==> config.mk <==
export PLATFORM = asap7
export DESIGN_NAME = intersection_sequencer
export DESIGN_NICKNAME = d
export VERILOG_FILES = /design/src/rtl/traffic_pkg.sv /design/src/rtl/em_arbiter.sv /design/src/rtl/intersection_sequencer.sv
export SDC_FILE = /design/constraint.sdc
export NUM_CORES = 1
export LEC_CHECK = 0
export BUFFER_PORTS_ARGS = -buffer_cell BUFx2_ASAP7_75t_R
export CORE_MARGIN = 1
export CORE_UTILIZATION = 40
export CORNER = BC
export CTS_CLUSTER_SIZE = 8
export DETAILED_ROUTE_END_ITERATION = 8
export PLACE_DENSITY = 0.72
export SYNTH_ARGS = -nofsm -noshare
export SYNTH_HDL_FRONTEND = slang
export SYNTH_SLANG_ARGS = --single-unit
==> constraint.sdc <==
# times in ps, capacitances in fF
create_clock -name Clk -period 310 [get_ports Clk]
set_input_delay 15.5 -clock Clk [delete_from_list [all_inputs] [get_ports Clk]]
set_output_delay 15.5 -clock Clk [all_outputs]
set_load 1 [all_outputs]
==> src/rtl/traffic_pkg.sv <==
// Shared encodings for the intersection controller: state codes, light-head patterns,
// emergency-grant bit positions and the state -> light-head decode.
package traffic_pkg;

    localparam logic [3:0] SC_AR_SM   = 4'd0;
    localparam logic [3:0] SC_MG      = 4'd1;
    localparam logic [3:0] SC_MY      = 4'd2;
    localparam logic [3:0] SC_AR_MS   = 4'd3;
    localparam logic [3:0] SC_SG      = 4'd4;
    localparam logic [3:0] SC_SY      = 4'd5;
    localparam logic [3:0] SC_EM_AR   = 4'd6;
    localparam logic [3:0] SC_EG_M    = 4'd7;
    localparam logic [3:0] SC_EG_S    = 4'd8;
    localparam logic [3:0] SC_EM_EXIT = 4'd9;

    typedef enum logic [3:0] {
        AR_SM   = SC_AR_SM,
        MG      = SC_MG,
        MY      = SC_MY,
        AR_MS   = SC_AR_MS,
        SG      = SC_SG,
        SY      = SC_SY,
        EM_AR   = SC_EM_AR,
        EG_M    = SC_EG_M,
        EG_S    = SC_EG_S,
        EM_EXIT = SC_EM_EXIT
    } state_t;

    localparam logic [2:0] LIGHT_RED = 3'b100;
    localparam logic [2:0] LIGHT_YEL = 3'b010;
    localparam logic [2:0] LIGHT_GRN = 3'b001;

    localparam int EMG_MAIN = 0;
    localparam int EMG_SIDE = 1;

    typedef struct packed {
        logic [2:0] main;
        logic [2:0] side;
        logic [1:0] grant;
    } heads_t;

    function automatic heads_t state_heads(input state_t s);
        heads_t h;
        h.main  = LIGHT_RED;
        h.side  = LIGHT_RED;
        h.grant = '0;
        case (s)
            MG:      h.main = LIGHT_GRN;
            MY:      h.main = LIGHT_YEL;
            SG:      h.side = LIGHT_GRN;
            SY:      h.side = LIGHT_YEL;
            EG_M: begin
                h.main           = LIGHT_GRN;
                h.grant[EMG_MAIN] = 1'b1;
            end
            EG_S: begin
                h.side           = LIGHT_GRN;
                h.grant[EMG_SIDE] = 1'b1;
            end
            default: ;
        endcase
        return h;
    endfunction

endpackage

==> src/rtl/em_arbiter.sv <==
// Emergency request tie-break plus a record of which road was last granted, so the
// exit state knows which road counts as "the other one".
module em_arbiter #(
    parameter bit EM_TIE_MAIN = 1'b1
) (
    input  logic clk_i,
    input  logic rst_i,
    input  logic em_main_i,
    input  logic em_side_i,
    input  logic latch_i,
    input  logic latch_main_i,
    output logic any_o,
    output logic win_main_o,
    output logic served_main_o
);

    logic served_main_q;

    assign any_o         = em_main_i | em_side_i;
    assign win_main_o    = em_main_i && (!em_side_i || EM_TIE_MAIN);
    assign served_main_o = served_main_q;

    always_ff @(posedge clk_i) begin
        if (rst_i) begin
            served_main_q <= 1'b0;
        end else if (latch_i) begin
            served_main_q <= latch_main_i;
        end
    end

endmodule

==> src/rtl/intersection_sequencer.sv <==
// Main/side intersection sequencer with emergency preemption. Drives the external phase
// timer restart (ST) and consumes its short/long elapsed flags; light heads are Moore.
module intersection_sequencer
    import traffic_pkg::*;
#(
    parameter int SIDE_MAX_EXT = 2,
    parameter int EM_TIE_MAIN  = 1
) (
    input  logic       Clk,
    input  logic       Rst,
    input  logic       SideCar,
    input  logic       EmMain,
    input  logic       EmSide,
    input  logic       TS,
    input  logic       TL,
    output logic       ST,
    output logic [2:0] MainLight,
    output logic [2:0] SideLight,
    output logic [1:0] EmGrant,
    output logic [3:0] StateDbg
);

    localparam int EXT_W = (SIDE_MAX_EXT < 4) ? 2 : $clog2(SIDE_MAX_EXT + 1);
    localparam logic [EXT_W-1:0] EXT_MAX = EXT_W'(SIDE_MAX_EXT);

    state_t           state_q, state_d;
    logic             st_q, st_d;
    logic [EXT_W-1:0] ext_q, ext_d;
    logic             em_any, win_main, served_main;
    logic             arb_latch;
    heads_t           heads;

    em_arbiter #(.EM_TIE_MAIN(EM_TIE_MAIN != 0)) u_arb (
        .clk_i         (Clk),
        .rst_i         (Rst),
        .em_main_i     (EmMain),
        .em_side_i     (EmSide),
        .latch_i       (arb_latch),
        .latch_main_i  (state_d == EG_M),
        .any_o         (em_any),
        .win_main_o    (win_main),
        .served_main_o (served_main)
    );

    // Timer flags are stale during the restart cycle, so nothing is evaluated while st_q is set.
    always_comb begin
        state_d = state_q;
        st_d    = 1'b0;
        ext_d   = ext_q;
        if (!st_q) begin
            unique case (state_q)
                MG: begin
                    if (EmMain)                state_d = EG_M;
                    else if (EmSide)           state_d = MY;
                    else if (TL && SideCar)    state_d = MY;
                end
                MY: if (TS) state_d = em_any ? EM_AR : AR_MS;
                AR_MS: begin
                    if (TS) begin
                        if (em_any) begin
                            state_d = win_main ? EG_M : EG_S;
                        end else begin
                            state_d = SG;
                            ext_d   = '0;
                        end
                    end
                end
                SG: begin
                    if (EmSide)      state_d = EG_S;
                    else if (EmMain) state_d = SY;
                    else if (TL) begin
                        if (SideCar && ext_q < EXT_MAX) begin
                            st_d  = 1'b1;
                            ext_d = ext_q + EXT_W'(1);
                        end else begin
                            state_d = SY;
                        end
                    end
                end
                SY: if (TS) state_d = em_any ? EM_AR : AR_SM;
                AR_SM, EM_AR: begin
                    if (TS) state_d = em_any ? (win_main ? EG_M : EG_S) : MG;
                end
                EG_M: if (!EmMain && TS) state_d = EM_EXIT;
                EG_S: if (!EmSide && TS) state_d = EM_EXIT;
                EM_EXIT: begin
                    if (TS) begin
                        if (served_main && EmSide)       state_d = EG_S;
                        else if (!served_main && EmMain) state_d = EG_M;
                        else                             state_d = MG;
                    end
                end
                default: state_d = AR_SM;
            endcase
        end
        if (state_d != state_q) st_d = 1'b1;
    end

    assign arb_latch = (state_d != state_q) && (state_d == EG_M || state_d == EG_S);

    always_ff @(posedge Clk) begin
        if (Rst) begin
            state_q <= AR_SM;
            st_q    <= 1'b1;
            ext_q   <= '0;
        end else begin
            state_q <= state_d;
            st_q    <= st_d;
            ext_q   <= ext_d;
        end
    end

    assign heads     = state_heads(state_q);
    assign MainLight = heads.main;
    assign SideLight = heads.side;
    assign EmGrant   = heads.grant;
    assign ST        = st_q;
    assign StateDbg  = state_q;

endmodule

==> results.json <==
{
  "post-route-min-period_ps": 268,
  "finalNonFillerCells": 199,
  "cts_buffer_depth": 2,
  "setup_ws_ps": 41.9,
  "ir_worst_vdd_uv": 3830,
  "numPortBuffers": 19,
  "clkSlewWorstSetupHoldPaths_ps": 12,
  "postRouteAntennaNets": 0,
  "final.setup.tns_ps": 0,
  "criticalPathCategory": "register to register",
  "grt_setup_unrepaired": "false",
  "clock_sinks": 8,
  "dp_cells": 195,
  "final_layout_size_suffix_gt1_share_pct": 41.8,
  "cap_violations": 0,
  "cts_resized": 0,
  "synthesis.instances": 139,
  "max_freq_mhz": 3730,
  "clock_latency_ps": 28,
  "viasPerCell": 6.86,
  "cts_max_level": 1,
  "drv_slew": 0,
  "die_h_um": 8.34,
  "gp_congestion": 0.493,
  "grt_use_m2_pct": 15.6,
  "cts-root-buf": "BUFx2",
  "drcViolationCount": 0,
  "synth.top_cells.by_count": "AND2x2 (12), INVx1 (10), OR3x1 (9)",
  "netlist.top_cell.by_area": "DFFHQNx1",
  "leakage_nw": 11.5,
  "io_pins": 20,
  "cts_buffers": 3,
  "nets": 162,
  "synth.top_cell.area_share_pct": 14.5,
  "final_util_pct": 45.9,
  "num_vias": 1365,
  "synthToLayoutAreaGrowth_pct": 10.9,
  "die_w_um": 8.34,
  "fill_cells": 230,
  "setup_viol": 0,
  "startpoint_type": "register",
  "synth_most_common_cell": "AND2x2",
  "finalClockSkew_ps": 1.34,
  "synth_area_um2": 16.1,
  "grt_use_total_pct": 6.56,
  "n_antenna_cell": 0,
  "cp.arrival_ps": 289,
  "grt.m4_usage_pct": 1.75,
  "post-cts-setup-buffers": 0,
  "period_share_pct": 86.5,
  "firstDrtPassIters": 3,
  "ys_warn_count": 1,
  "wire_per_inst_um": 1.76,
  "dp_hpwl_um": 280,
  "worstMarginPinSlew_ps": 86.4,
  "avgSynthCellArea_um2": 0.116,
  "cp-end-kind": "register",
  "dpl_cell_area_um2": 17.6,
  "die_area_um2": 69.6,
  "status": "finished clean",
  "overflow": 0,
  "p_per_area_nw_per_um2": 19400,
  "ys_seq_elements": 8,
  "busiest_layer": "M2",
  "synthFlopType": "DFFHQNx1",
  "drt_iter0_markers": 45,
  "path_max_fanout": 13,
  "cts_tree": "done",
  "synthesis.nets": 146,
  "grt_pass1_wl_um": 583,
  "crit_required_ps": 331,
  "initial_utilization_pct": 41.4,
  "grt_pass1_vias": 1263,
  "final_hold_viol_count": 0,
  "gr-usage-m3_pct": 12.7,
  "synth_cell_type_count": 37,
  "design_area_um2": 17.8,
  "pre_cts_slack_ps": 39.9,
  "row_count": 23,
  "synth_area_leaders": "DFFHQNx1 (14%), AND2x2 (6.5%), OR3x1 (4.9%)",
  "ys_seq_area_share_pct": 14.5,
  "core_area_um2": 38.9,
  "synth_async_sr_flop_share_pct": 0,
  "slew_headroom_pct": 73.0,
  "grt_start_max_net_pins": 16,
  "hp-class": "input port to register",
  "finalWirelength_um": 351
}
worst paths after layout:
path                                           from                   to  slack [ps]  cells past startpoint
worst max-delay path                    StateDbg[1]  u_arb.served_main_o          42                      8
worst max register to register          StateDbg[1]  u_arb.served_main_o          42                      8
worst min-delay path                            Rst          StateDbg[3]           9                      3
worst min register to register  u_arb.served_main_o  u_arb.served_main_o          58                      2
cell families after synthesis:
| kind of cell | synth area share (%) |
|---|---|
| and+or+nand+nor | 43.4 |
| DFF | 14.5 |
| buffers and inverters | 14.7 |
| xor gates and xnor gates | 0.996 |
| AOI/OAI and AO/OA | 26.4 |
through the flow:
| step | hold WS [ps] | total power [mW] |
|---|---|---|
| floorplan | 11.9 | 0.296 |
| global placement | 28.5 | 0.317 |
| detailed placement | 28.6 | 0.318 |
| CTS | 8.94 | 0.345 |
| global route | 9.80 | 0.357 |
| finish | 8.91 | 0.346 |
layout by cell type, fill, tap and decap left out:
cell / netlist / layout
AO211x2: 2 / 2
AND4x2: 2 / 2
AO32x1: 2 / 2
OA22x2: 1 / 1
DFFHQNx1: 8 / 8
OR2x2: 4 / 4
AND4x1: 7 / 7
OA21x2: 5 / 5
AO32x2: 1 / 1
OR4x1: 4 / 4
AND5x1: 4 / 4
INVx1: 10 / 10
INVx4: 1 / 1
INVx3: 1 / 1
AND3x1: 6 / 6
AOI211x1: 4 / 4
BUFx2: 3 / 23
OR3x1: 9 / 9
NAND2x2: 1 / 1
AOI22x1: 1 / 1
NAND3x1: 4 / 4
OAI21x1: 5 / 5
AND2x2: 12 / 12
XNOR2x2: 1 / 1
NOR2x1: 7 / 7
INVx6: 1 / 1
BUFx3: 3 / 3
INVx2: 2 / 2
AND5x2: 1 / 1
OA211x2: 3 / 3
AOI21x1: 4 / 4
OR5x1: 2 / 2
AO21x1: 6 / 6
NAND2x1: 6 / 6
state kept, by name, summed over array words and instances (netlist names):
register             flops
StateDbg                 4
ext_q                    2
ST                       1
u_arb.served_main_o      1
cell type report:
class | instances | area, µm² | share of cell area (%)
well taps | 46 | 1.34 | 7.52
flip-flops and latches | 8 | 2.33 | 13.1
clock buffers | 3 | 0.219 | 1.23
repair buffers | 23 | 1.72 | 9.64
inverters | 15 | 0.831 | 4.66
multi-input cells | 104 | 11.4 | 63.9
critical path: stages, from the launching register on:
cell	delay, ps
DFFHQNx1	68
BUFx3	27
AND4x2	36
AOI211x1	24
AO32x2	36
OAI21x1	13
AOI21x1	12
NAND3x1	21
AO32x1	20
per-layer routing:
metal,wire [µm],vias up,share of wire (%)
M2,134,715,38
M5,9,0,2.6
M3,175,104,50
M1,-,535,-
M6,0,0,0
M4,31,11,8.8
M7,0,-,0
report_power, final:
| part | switching [mW] | internal (mW) |
|---|---|---|
| Clock | 0.0138 | 0.0130 |
| Combinational | 0.128 | 0.111 |
| Sequential | 0.0256 | 0.0549 |
repair_timing:
action                     4_1_cts  5_1_grt
setup endpoints to repair        0        0
hold endpoints to repair         1        0
hold buffers                     1        0
Power figures use the tool's default switching activity.
